### src/rtl/uart_rx_mv.sv
// uart_rx_mv: 8-bit UART receiver with a 2-FF input synchronizer and
// 3-point majority-vote sampling of every bit.
// Frame: idle high, start bit, 8 data bits LSB first, optional parity, 1 stop bit.
// Ports:
//   i_Clock       system clock
//   i_Reset       synchronous reset, active-high
//   i_Rx_Serial   asynchronous serial input, idle high
//   o_Rx_Byte     last good received byte (held until the next good frame)
//   o_Rx_DV       one-cycle pulse, o_Rx_Byte updated
//   o_Frame_Err   one-cycle pulse, stop bit sampled low
//   o_Parity_Err  one-cycle pulse, parity mismatch
//   o_Busy        high whenever the receiver is not idle
module uart_rx_mv #(
    parameter int CLKS_PER_BIT = 868,
    parameter int PARITY_EN    = 0,
    parameter int PARITY_ODD   = 0
) (
    input  logic       i_Clock,
    input  logic       i_Reset,
    input  logic       i_Rx_Serial,
    output logic [7:0] o_Rx_Byte,
    output logic       o_Rx_DV,
    output logic       o_Frame_Err,
    output logic       o_Parity_Err,
    output logic       o_Busy
);
    localparam int CW = $clog2(CLKS_PER_BIT);
    localparam int H  = CLKS_PER_BIT / 2;
    localparam int Q  = CLKS_PER_BIT / 8;

    localparam logic [CW-1:0] C_SAMP0 = CW'(H - Q);
    localparam logic [CW-1:0] C_SAMP1 = CW'(H);
    localparam logic [CW-1:0] C_SAMP2 = CW'(H + Q);
    localparam logic [CW-1:0] C_LAST  = CW'(CLKS_PER_BIT - 1);

    typedef enum logic [2:0] {
        S_IDLE,
        S_START,
        S_DATA,
        S_PARITY,
        S_STOP,
        S_BREAK
    } state_t;

    state_t          r_State;
    logic            r_Rx_Meta;
    logic            r_Rx_Sync;
    logic [CW-1:0]   r_Clk_Cnt;
    logic [2:0]      r_Bit_Idx;
    logic [7:0]      r_Shift;
    logic [1:0]      r_Samp;
    logic            r_Par_Err;

    logic            w_Rx_S;
    logic            w_Maj;
    logic            w_Decide;
    logic            w_Last;
    logic            w_Par_Exp;

    // Both stages reset high so a reset never looks like a start edge.
    always_ff @(posedge i_Clock) begin
        if (i_Reset) begin
            r_Rx_Meta <= 1'b1;
            r_Rx_Sync <= 1'b1;
        end else begin
            r_Rx_Meta <= i_Rx_Serial;
            r_Rx_Sync <= r_Rx_Meta;
        end
    end

    assign w_Rx_S    = r_Rx_Sync;
    // Third sample is taken live at the decision point.
    assign w_Maj     = (r_Samp[0] & r_Samp[1]) | (r_Samp[0] & w_Rx_S) | (r_Samp[1] & w_Rx_S);
    assign w_Decide  = (r_Clk_Cnt == C_SAMP2);
    assign w_Last    = (r_Clk_Cnt == C_LAST);
    assign w_Par_Exp = (^r_Shift) ^ (PARITY_ODD != 0);
    assign o_Busy    = (r_State != S_IDLE);

    always_ff @(posedge i_Clock) begin
        if (i_Reset) begin
            r_State      <= S_IDLE;
            r_Clk_Cnt    <= '0;
            r_Bit_Idx    <= '0;
            r_Shift      <= '0;
            r_Samp       <= '0;
            r_Par_Err    <= 1'b0;
            o_Rx_Byte    <= '0;
            o_Rx_DV      <= 1'b0;
            o_Frame_Err  <= 1'b0;
            o_Parity_Err <= 1'b0;
        end else begin
            o_Rx_DV      <= 1'b0;
            o_Frame_Err  <= 1'b0;
            o_Parity_Err <= 1'b0;
            r_Clk_Cnt    <= r_Clk_Cnt + CW'(1);
            if (r_Clk_Cnt == C_SAMP0) r_Samp[0] <= w_Rx_S;
            if (r_Clk_Cnt == C_SAMP1) r_Samp[1] <= w_Rx_S;

            unique case (r_State)
                S_IDLE: begin
                    r_Clk_Cnt <= '0;
                    if (!w_Rx_S) begin
                        r_State   <= S_START;
                        r_Bit_Idx <= '0;
                        r_Par_Err <= 1'b0;
                    end
                end
                S_START: begin
                    // Majority high at the decision point is a glitch; otherwise
                    // ride out the rest of the start bit so data bits are timed
                    // from their own bit boundaries.
                    if (w_Decide && w_Maj) begin
                        r_State   <= S_IDLE;
                        r_Clk_Cnt <= '0;
                    end else if (w_Last) begin
                        r_State   <= S_DATA;
                        r_Clk_Cnt <= '0;
                    end
                end
                S_DATA: begin
                    if (w_Decide) r_Shift <= {w_Maj, r_Shift[7:1]};
                    if (w_Last) begin
                        r_Clk_Cnt <= '0;
                        r_Bit_Idx <= r_Bit_Idx + 3'd1;
                        if (r_Bit_Idx == 3'd7)
                            r_State <= (PARITY_EN != 0) ? S_PARITY : S_STOP;
                    end
                end
                S_PARITY: begin
                    if (w_Decide) r_Par_Err <= w_Maj ^ w_Par_Exp;
                    if (w_Last) begin
                        r_State   <= S_STOP;
                        r_Clk_Cnt <= '0;
                    end
                end
                S_STOP: begin
                    // Leave at the decision point for early resync.
                    if (w_Decide) begin
                        r_Clk_Cnt <= '0;
                        if (w_Maj) begin
                            r_State <= S_IDLE;
                            if (r_Par_Err) begin
                                o_Parity_Err <= 1'b1;
                            end else begin
                                o_Rx_Byte <= r_Shift;
                                o_Rx_DV   <= 1'b1;
                            end
                        end else begin
                            r_State     <= S_BREAK;
                            o_Frame_Err <= 1'b1;
                        end
                    end
                end
                S_BREAK: begin
                    r_Clk_Cnt <= '0;
                    if (w_Rx_S) r_State <= S_IDLE;
                end
                default: begin
                    r_State   <= S_IDLE;
                    r_Clk_Cnt <= '0;
                end
            endcase
        end
    end
endmodule
### config.mk
export PLATFORM = ihp-sg13g2
export DESIGN_NAME = uart_rx_mv
export DESIGN_NICKNAME = d
export VERILOG_FILES = /design/src/rtl/uart_rx_mv.sv
export SDC_FILE = /design/constraint.sdc
export NUM_CORES = 1
export LEC_CHECK = 0
export BUFFER_PORTS_ARGS = -buffer_cell sg13g2_buf_2
export CAP_MARGIN = 20
export CORE_MARGIN = 20
export CORE_UTILIZATION = 55
export CTS_CLUSTER_DIAMETER = 60
export DETAILED_ROUTE_END_ITERATION = 7
export HOLD_SLACK_MARGIN = 0.03
export PLACE_DENSITY_LB_ADDON = 0.12
export SYNTH_ARGS = -nofsm -noshare
export SYNTH_HDL_FRONTEND = slang
export SYNTH_SLANG_ARGS = --single-unit
### constraint.sdc
create_clock -name i_Clock -period 1.65 [get_ports i_Clock]
set_input_delay 0.33 -clock i_Clock [delete_from_list [all_inputs] [get_ports i_Clock]]
set_output_delay 0.33 -clock i_Clock [all_outputs]
set_load 0.02 [all_outputs]
==> metrics.csv, run 1 <==
metric,value,unit
TritonCTS Buffers,9,
critical path endpoint category,flip-flop,
Setup-failing EPs final,0,
post-synth top area share,51.7,%
Max-Cap Viols,0,
initial antenna violation count,0,
hold crit path type,in -> reg,
Overall Global Routing Usage,5.29,%
CP peak stage delay,0.23,ns
post-CTS resize count,0,
Slew Limit Fails,0,
multi-input logic area,0.00168,mm^2
P_leak,0.150,uW
top-level I/O count,15,
Post-Place Worst Slack,0.139,ns
depth of the CTS H-tree,3,
min Tclk post-route,1.51,ns
"commonest cells after routing, fill and taps aside","dfrbpq_1, tiehi, nand2_1",
"Distinct cells, synth",27,
Row Count,21,
Area Overhead vs Synth,14.7,%
grt ovf,0,
Tap Cells,0,
Die Wd,123,um
core footprint,0.00655,mm^2
Port Buffers,14,
CP max stage cell,buf_1,
"critical path fanouts, max",8,
final net count,297,
DIE AREA,0.0151,mm^2
via/cell ratio,5.51,
first drt pass iteration count,4,
RSZ-0062 raised after global routing,no,
Tcrit/Tclk final,91.7,%
initial core utilization,57.8,%
Fin Clk Skew,0.00507,ns
Final GP Congestion,0.484,
total power,1780,uW
vias in the first global route,1621,
post-DR wirelength/cell,19.0,um
"Avg Cell Area, Syn",16.7,um^2
Root Buffer,buf_4,
ANT nets after route,0,
# DRC,0,
Die Y-Extent,123,um
P per Cell Area,409,mW/mm^2
share of layout cells above drive strength 1,9.25,%
WP data arrival,1.61,ns
number of clock sinks,40,
"flops & latches, synth",40,
drt total wl,5.56,mm
status,"complete, no violations",
area of all sequential standard cells,0.00196,mm^2
Fill cells,347,
DRC violation total after the first TritonRoute iteration,106,
Clock transition at path regs,0.04,ns
final hold violations,0,
HPWL after DPL,4.34,mm
fmax,661,MHz
critical-path cell list,nand2b_2 > nor4_2 > and2_1 > nand4_1 > buf_1 > mux2_1 > nor2b_1,
# hold bufs at CTS,0,
Vias,1610,
worst vdd rail ir drop,3.19,mV
"area leader, netlist",dfrbpq_1,
diode count,0,
Util after Layout,66.3,%
area of the mapped netlist,0.00379,mm^2
largest net degree at the start of global routing,9,
yosys warns,1,
Setup TNS Final,0,ns
postcts setup bufs,0,
"Worst Setup Slack, final",0.138,ns
max-fanout violation count,0,
CP Class,reg -> reg,
startpoint types,flip-flop,
worst slew pin tran,0.273,ns
Worst-Skew Late Latency,0.22,ns
global-route wire length before repair,9.36,mm
"Seq/Total Area, Yosys",51.7,%
headroom to the max-slew limit,89.1,%
Synth area leaders,"dfrbpq_1, nand2_1, xnor2_1",
Max clock buf depth,2,
CTS tree,built,
Synth Instances,227,
Critical Path RT,1.75,ns
-- through the flow --
step / instance area [um^2] / hold slack (ns) / cells
final: 4340 / 0.276 / 292
after global routing: 4340 / 0.261 / 292
after detailed placement: 4210 / 0.271 / 283
after global placement: 4210 / 0.269 / 283
after CTS: 4340 / 0.270 / 292
after floorplan: 4070 / 0.266 / 266
-- layout make-up --
class,instances,share of cell area (%)
repair buffers,25,4.76
multi-input cells,165,38.8
flip-flops and latches,40,45.1
inverters,13,1.63
tie cells,40,6.69
clock buffers,9,3.01
-- worst paths after layout --
check | startpoint | to | slack (ns) | cells past startpoint
max | r_Clk_Cnt[0]$_SDFF_PP0_ | o_Rx_Byte[5]$_SDFFE_PP0P_ | 0.14 | 7
min | i_Rx_Serial | r_Rx_Meta$_SDFF_PP1_ | 0.28 | 2
max reg2reg | r_Clk_Cnt[0]$_SDFF_PP0_ | o_Rx_Byte[5]$_SDFFE_PP0P_ | 0.14 | 7
min reg2reg | r_Rx_Meta$_SDFF_PP1_ | r_Rx_Sync$_SDFF_PP1_ | 0.28 | 1
-- kinds of logic after synthesis --
family                 after synthesis  share of synthesized area [%]
buffers and inverters               21                           3.59
AO/OA/AOI/OAI                       30                           7.86
flip-flops                          40                           51.7
XOR/XNOR                            17                           6.52
multiplexers                        11                           5.27
AND/OR/NAND/NOR                    107                           24.8
other                                1                          0.192
-- routing by layer --
metal / GRT usage, % / wire length (um) / vias up
Metal5: 0 / 0 / -
Metal4: 0 / 92 / 0
Metal3: 8.35 / 2480 / 22
Metal2: 13.5 / 2990 / 695
Metal1: - / - / 893
-- cells in the mapped netlist --
master and instances:
nor3_1 11, or2_1 3, mux2_1 11, nand2b_1 6, nand2b_2 1, nor4_2 1
and2_1 2, o21ai_1 3, nor2_1 17, nor4_1 6, buf_4 1, tiehi 1
inv_1 13, a221oi_1 3, a21oi_1 22, nor2b_1 9, a21oi_2 1, a21o_1 1
buf_1 7, xnor2_1 14, nand4_1 8, nand3_1 8, nor3_2 1, dfrbpq_1 40
nand2_1 32, nand3b_1 2, xor2_1 3
-- flip-flops by register name, summed over array words and instances (netlist names), 2 cells and up --
register   cells
r_Clk_Cnt     10
r_Samp         2
r_Bit_Idx      3
o_Rx_Byte      8
r_State        3
r_Shift        8
-- where the power goes --
part	internal (uW)	switching [uW]
Combinational	19.2	41.7
Sequential	1310	4.71
Clock	200	198
-- worst max-delay path: cells and delay by family, from the launching register on --
| family | cells | cell delay, ns |
|---|---|---|
| and+or+nand+nor | 5 | 0.78 |
| buffers and inverters | 1 | 0.23 |
| DFF | 1 | 0.21 |
| muxes | 1 | 0.18 |
Note: power is estimated with default switching activity, not from simulation.
==> run 2, diff against run 1 <==
CORE_ASPECT_RATIO = 1.2   (was not set)
==> run 2 against run 1 <==
Compared with the run above:
- clock skew down 0.0012 ns
- clock-buffer cell count unchanged
- core utilization about the same
- flip-flop and latch count unchanged
- global-route usage up 0.49 points
- via count up 3.2%
- sequential power about the same
- cell count unchanged
- die area up 0.18%
- critical path type unchanged
==> metrics.csv, run 2 (synthesized netlist as in run 1, its figures left out) <==
metric,value,unit,change
Hold WS,0.266,ns,-0.00944 ns
reported net switching power,258,uW,+5.6%
critical path endpoint category,flip-flop,,
# DRC,0,,unchanged
fraction of power spent switching nets,14.4,%,+0.66 points
final net count,297,,unchanged
min Tclk post-route,1.46,ns,-0.0549 ns
hold crit path type,in -> reg,,
Tap Cells,0,,unchanged
Area after DPL,0.00421,mm^2,about the same
WP data arrival,1.56,ns,-0.05 ns
DRC violation total after the first TritonRoute iteration,147,,+39%
first drt pass iteration count,4,,unchanged
headroom to the max-slew limit,89.0,%,-0.11 points
fmax,686,MHz,+3.8%
"Design Area, Final",0.00434,mm^2,about the same
Metal3 GRT Util,8.07,%,-0.28 points
Clock transition at path regs,0.04,ns,about the same
grt peak-use layer,Metal2,,
number of clock sinks,40,,unchanged
largest register by flop count,r_Clk_Cnt,,
Setup TNS Final,0,ns,unchanged
R2R cell count,7,,unchanged
max-fanout violation count,0,,unchanged
vias in the first global route,1655,,+2.1%
worst vdd rail ir drop,4.83,mV,+51%
initial antenna violation count,0,,unchanged
drt total wl,5.93,mm,+6.7%
worst slew pin tran,0.276,ns,+0.00264 ns
Tcrit/Tclk final,88.3,%,-3.3 points
largest net degree at the start of global routing,9,,unchanged
# hold bufs at CTS,0,,unchanged
Critical Path RT,1.75,ns,about the same
Vias,1661,,+3.2%
ANT nets after route,0,,unchanged
status,"complete, no violations",,
Die Y-Extent,131,um,+6.4%
Fin Clk Skew,0.00386,ns,-0.00120 ns
Port Buffers,14,,unchanged
"commonest cells after routing, fill and taps aside","dfrbpq_1, tiehi, nand2_1",,
DIE AREA,0.0152,mm^2,+0.18%
CTS tree,built,,
Die Wd,116,um,-5.9%
Top Registers,"r_Clk_Cnt x10, o_Rx_Byte x8, r_Shift x8",,
initial core utilization,57.8,%,about the same
Overall Global Routing Usage,5.78,%,+0.49 points
Area Overhead vs Synth,14.7,%,about the same
Util after Layout,66.3,%,about the same
Largest register FFs,10,,unchanged
Max-Cap Viols,0,,unchanged
total power,1790,uW,+0.73%
Slew Limit Fails,0,,unchanged
global-route wire length before repair,9.94,mm,+6.2%
Row Count,23,,+9.5%
depth of the CTS H-tree,3,,unchanged
startpoint types,flip-flop,,
grt ovf,0,,unchanged
Clk pwr share,22.8,%,+0.4 points
postcts setup bufs,0,,unchanged
top-level I/O count,15,,unchanged
P per Cell Area,412,mW/mm^2,+0.69%
diode count,0,,unchanged
Max clock buf depth,2,,unchanged
routing usage on Metal4,0.0942,%,+0.094 points
P_leak,0.150,uW,about the same
Reg power frac,73.6,%,-0.6 points
RSZ-0062 raised after global routing,no,,
final hold violations,0,,unchanged
Setup-failing EPs final,0,,unchanged
post-DR wirelength/cell,20.3,um,+6.7%
Internal,1530,uW,about the same
core footprint,0.00655,mm^2,about the same
hold depth,2,,unchanged
Final GP Congestion,0.484,,+0.14%
Comb power frac,3.5,%,about the same
share of layout cells above drive strength 1,9.59,%,+0.34 points
via/cell ratio,5.69,,+3.2%
post-CTS resize count,0,,unchanged
TritonCTS Buffers,9,,unchanged
Root Buffer,buf_4,,
"critical path fanouts, max",6,,-2
Metal2 Track Usage GR,16.1,%,+2.6 points
HPWL after DPL,4.66,mm,+7.4%
Worst-Skew Late Latency,0.22,ns,about the same
CP Class,reg -> reg,,
-- run 2: worst max-delay path, stage by stage, from the launching register on --
cell and delay, ns:
dfrbpq_1 0.22, nand2b_2 0.14, nor4_2 0.20, and2_1 0.18, nand4_1 0.16, buf_1 0.18
mux2_1 0.16, nor2b_1 0.09
-- run 2: power groups by stage --
stage	clock [uW]	sequential [uW]	combinational, uW
2_1_floorplan	0	1330	45.1
3_5_place_dp	0	1330	60.8
3_3_place_gp	0	1330	60.6
4_1_cts	425	1320	61.2
6_report	408	1320	63.1
5_1_grt	460	1320	71.1
-- run 2: path summary, 6_finish.rpt --
kind | startpoint | end | slack (ns)
min reg2reg | r_Rx_Meta$_SDFF_PP1_ | r_Rx_Sync$_SDFF_PP1_ | 0.29
max reg2reg | r_Clk_Cnt[0]$_SDFF_PP0_ | o_Rx_Byte[4]$_SDFFE_PP0P_ | 0.19
min | i_Reset | r_Shift[4]$_SDFFE_PP0P_ | 0.27
max | r_Clk_Cnt[0]$_SDFF_PP0_ | o_Rx_Byte[4]$_SDFFE_PP0P_ | 0.19
-- run 2: metal layers --
metal	part of all wire (%)	wire length [um]	up-vias
Metal1	-	-	894
Metal2	56	3350	706
Metal3	39	2320	61
Metal4	4.3	257	0
Metal5	0	0	-
-- run 2: through the flow --
step	instances	setup WS [ns]
final	292	0.192
after global routing	292	0.0708
after CTS	292	0.178
after detailed placement	283	0.211
after global placement	283	0.271
after floorplan	266	0.430
-- run 2: area by class of cell --
type,count,area [um^2]
flip-flops and latches,40,1960
repair buffers,25,209
clock buffers,9,131
multi-input cells,165,1680
tie cells,40,290
inverters,13,70.8
fillers,353,2210
==> run 3, diff against run 2 <==
ABC_AREA = 1   (was not set)
==> run 3 against run 2 <==
Compared with the run above:
- combinational power rose to 7.9 times the previous value
- core utilization is 0.52 points lower
- power increased by 29%
- non-clock buffer count is 3 lower
- clock-buffer cell count unchanged
- flip-flop and latch count did not move
- via count fell by 3.0%
- first-iteration DRC count decreased by 57%
- critical path depth stayed put
- setup slack gained 0.12 ns
- critical path type unchanged
==> metrics.csv, run 3 <==
metric,value,unit,change
status,"complete, no violations",,
RR Endpoint,o_Rx_Byte[5]$_SDFFE_PP0P_,,
startpoint types,flip-flop,,
Die Y-Extent,130,um,-0.49%
Tap Cells,0,,unchanged
number of clock sinks,40,,unchanged
Critical Path Source,r_Rx_Sync$_SDFF_PP1_,,
DRC violation total after the first TritonRoute iteration,63,,-57%
WP data arrival,1.43,ns,-0.13 ns
"commonest cells after routing, fill and taps aside","dfrbpq_1, tiehi, nand2_1",,
HPWL after DPL,4.23,mm,-9.2%
max-fanout violation count,0,,unchanged
Reg-to-Reg Start,r_Rx_Sync$_SDFF_PP1_,,
"Seq/Total Area, Yosys",52.5,%,+0.73 points
commonest cells in the netlist,"dfrbpq_1, nand2_1, inv_1",,
Overall Global Routing Usage,5.38,%,-0.40 points
min Tclk post-route,1.34,ns,-0.120 ns
postcts setup bufs,0,,unchanged
"critical path fanouts, max",8,,+2
post-CTS resize count,0,,unchanged
WL Metal3,2.16,mm,-7.1%
"Distinct cells, synth",26,,-3.7%
R2R cell count,7,,unchanged
final net count,319,,+7.4%
P per Cell Area,540,mW/mm^2,+31%
yosys warns,1,,unchanged
Metal2 WL,3.01,mm,-10%
DR WL Metal4,139,um,-46%
Die Wd,115,um,-0.46%
initial core utilization,57.4,%,-0.44 points
Final GP Congestion,0.483,,-0.17%
headroom to the max-slew limit,92.9,%,+3.9 points
Largest register FFs,10,,unchanged
"Avg Cell Area, Syn",15.1,um^2,-9.7%
DIE AREA,0.0150,mm^2,-0.94%
area of all sequential standard cells,0.00196,mm^2,unchanged
Setup TNS Final,0,ns,unchanged
critical path endpoint category,flip-flop,,
Slew Limit Fails,0,,unchanged
multi-input logic area,0.00150,mm^2,-11%
# hold bufs at CTS,0,,unchanged
most common cell in the synthesized netlist,dfrbpq_1,,
R2R setup slack,0.31,ns,+0.12 ns
DR top layer,Metal4,,
via/cell ratio,5.13,,-9.7%
worst vdd rail ir drop,8.29,mV,+72%
ANT nets after route,0,,unchanged
post-synth top area share,52.5,%,+0.73 points
fmax,748,MHz,+9.0%
Fill cells,349,,-1.1%
Port Buffers,14,,unchanged
Tcrit/Tclk final,81.1,%,-7.3 points
Worst-Skew Late Latency,0.23,ns,about the same
worst slew pin tran,0.179,ns,-0.0970 ns
grt ovf,0,,unchanged
Critical Path RT,1.74,ns,about the same
Setup-failing EPs final,0,,unchanged
# DRC,0,,unchanged
Area Overhead vs Synth,14.7,%,about the same
CP Capture Point,o_Rx_Byte[5]$_SDFFE_PP0P_,,
core footprint,0.00651,mm^2,-0.64%
area of the mapped netlist,0.00373,mm^2,-1.4%
share of layout cells above drive strength 1,12.4,%,+2.8 points
Root Buffer,buf_4,,
hold crit path type,in -> reg,,
drt total wl,5.31,mm,-11%
largest net degree at the start of global routing,9,,unchanged
first drt pass iteration count,4,,unchanged
"flops & latches, synth",40,,unchanged
P_leak,0.153,uW,+2.3%
diode count,0,,unchanged
Util after Layout,65.8,%,-0.52 points
final hold violations,0,,unchanged
Top Registers,"r_Clk_Cnt x10, o_Rx_Byte x8, r_Shift x8",,
CTS tree,built,,
top-level I/O count,15,,unchanged
Fin Clk Skew,0.00442,ns,+0.000557 ns
vias in the first global route,1653,,-0.12%
Vias,1612,,-3.0%
global-route wire length before repair,9.04,mm,-9.0%
RSZ-0062 raised after global routing,no,,
Synth Instances,248,,+9.3%
depth of the CTS H-tree,3,,unchanged
largest register by flop count,r_Clk_Cnt,,
"area leader, netlist",dfrbpq_1,,
Max clock buf depth,2,,unchanged
CP Class,reg -> reg,,
initial antenna violation count,0,,unchanged
TritonCTS Buffers,9,,unchanged
Clock transition at path regs,0.04,ns,about the same
Row Count,23,,unchanged
Max-Cap Viols,0,,unchanged
Synth area leaders,"dfrbpq_1, nand2_1, a21oi_1",,
Synth Flop Type,dfrbpq_1,,
post-DR wirelength/cell,16.9,um,-17%
[run 3: cell types whose count changed in the layout (fill, tap and decap cells not counted), sizes merged, moves of 4 or more]
cell and delta:
inv +25, o21ai +18, mux2 -11, nand2 +10, a21oi +8, nor2 +7, nor4 -6, xnor2 -6
nand4 -4, nor2b -4
[run 3: worst max-delay path, cell delays in order (launching register included)]
cell and delay [ns]:
dfrbpq_1 0.28, nor2_1 0.09, a21oi_2 0.14, nand3_1 0.19, nor3_2 0.15, buf_1 0.20, o21ai_1 0.08, a21oi_1 0.08
[run 3: worst min path at each step]
stage | startpoint | to | slack [ns] | depth (start not counted)
2_1_floorplan | r_Rx_Meta$_SDFF_PP1_ | r_Rx_Sync$_SDFF_PP1_ | 0.25 | 1
3_3_place_gp | r_Rx_Meta$_SDFF_PP1_ | r_Rx_Sync$_SDFF_PP1_ | 0.26 | 1
3_5_place_dp | r_Rx_Meta$_SDFF_PP1_ | r_Rx_Sync$_SDFF_PP1_ | 0.26 | 1
5_1_grt | i_Reset | r_Par_Err$_SDFFE_PP0P_ | 0.24 | 2
6_report | i_Reset | r_Par_Err$_SDFFE_PP0P_ | 0.25 | 2
4_1_cts | i_Reset | r_Bit_Idx[2]$_SDFFE_PP0P_ | 0.25 | 2
[run 3: final cells by class]
class                   count  share of cell area [%]
multi-input cells         165                    35.0
tie cells                  40                    6.78
inverters                  38                    5.08
flip-flops and latches     40                    45.8
clock buffers               9                    3.05
repair buffers             22                    4.36
[run 3: power breakdown]
part / switching [uW] / internal [uW] / total [uW]
logic: 311 / 189 / 500
clock network: 205 / 200 / 405
registers: 29.5 / 1380 / 1410
total: 546 / 1770 / 2310
[run 3: metal layers]
layer	track usage, %	up-vias
Metal1	-	918
Metal3	7.57	24
Metal2	15.0	670
Metal4	0	0
Metal5	0	-
[run 3: metrics by stage]
| step | instance area (um^2) | total power [uW] | setup slack [ns] | hold slack [ns] | std cells |
|---|---|---|---|---|---|
| floorplan | 4020 | 1820 | 0.497 | 0.253 | 287 |
| global placement | 4150 | 1930 | 0.343 | 0.256 | 305 |
| detailed placement | 4150 | 1920 | 0.321 | 0.262 | 305 |
| CTS | 4280 | 2330 | 0.303 | 0.246 | 314 |
| global route | 4280 | 2440 | 0.180 | 0.235 | 314 |
| finish | 4280 | 2310 | 0.312 | 0.252 | 314 |
[run 3: cell families (layout without fill, tap and decap cells)]
logic type | count (synthesis) | count (layout) | share of synthesized area, %
AND/OR/NAND/NOR | 102 | 102 | 22.9
XOR/XNOR | 11 | 11 | 4.28
other | 1 | 40 | 0.194
AO/OA/AOI/OAI | 52 | 52 | 12.9
buffers and inverters | 42 | 69 | 7.24
flip-flops | 40 | 40 | 52.5
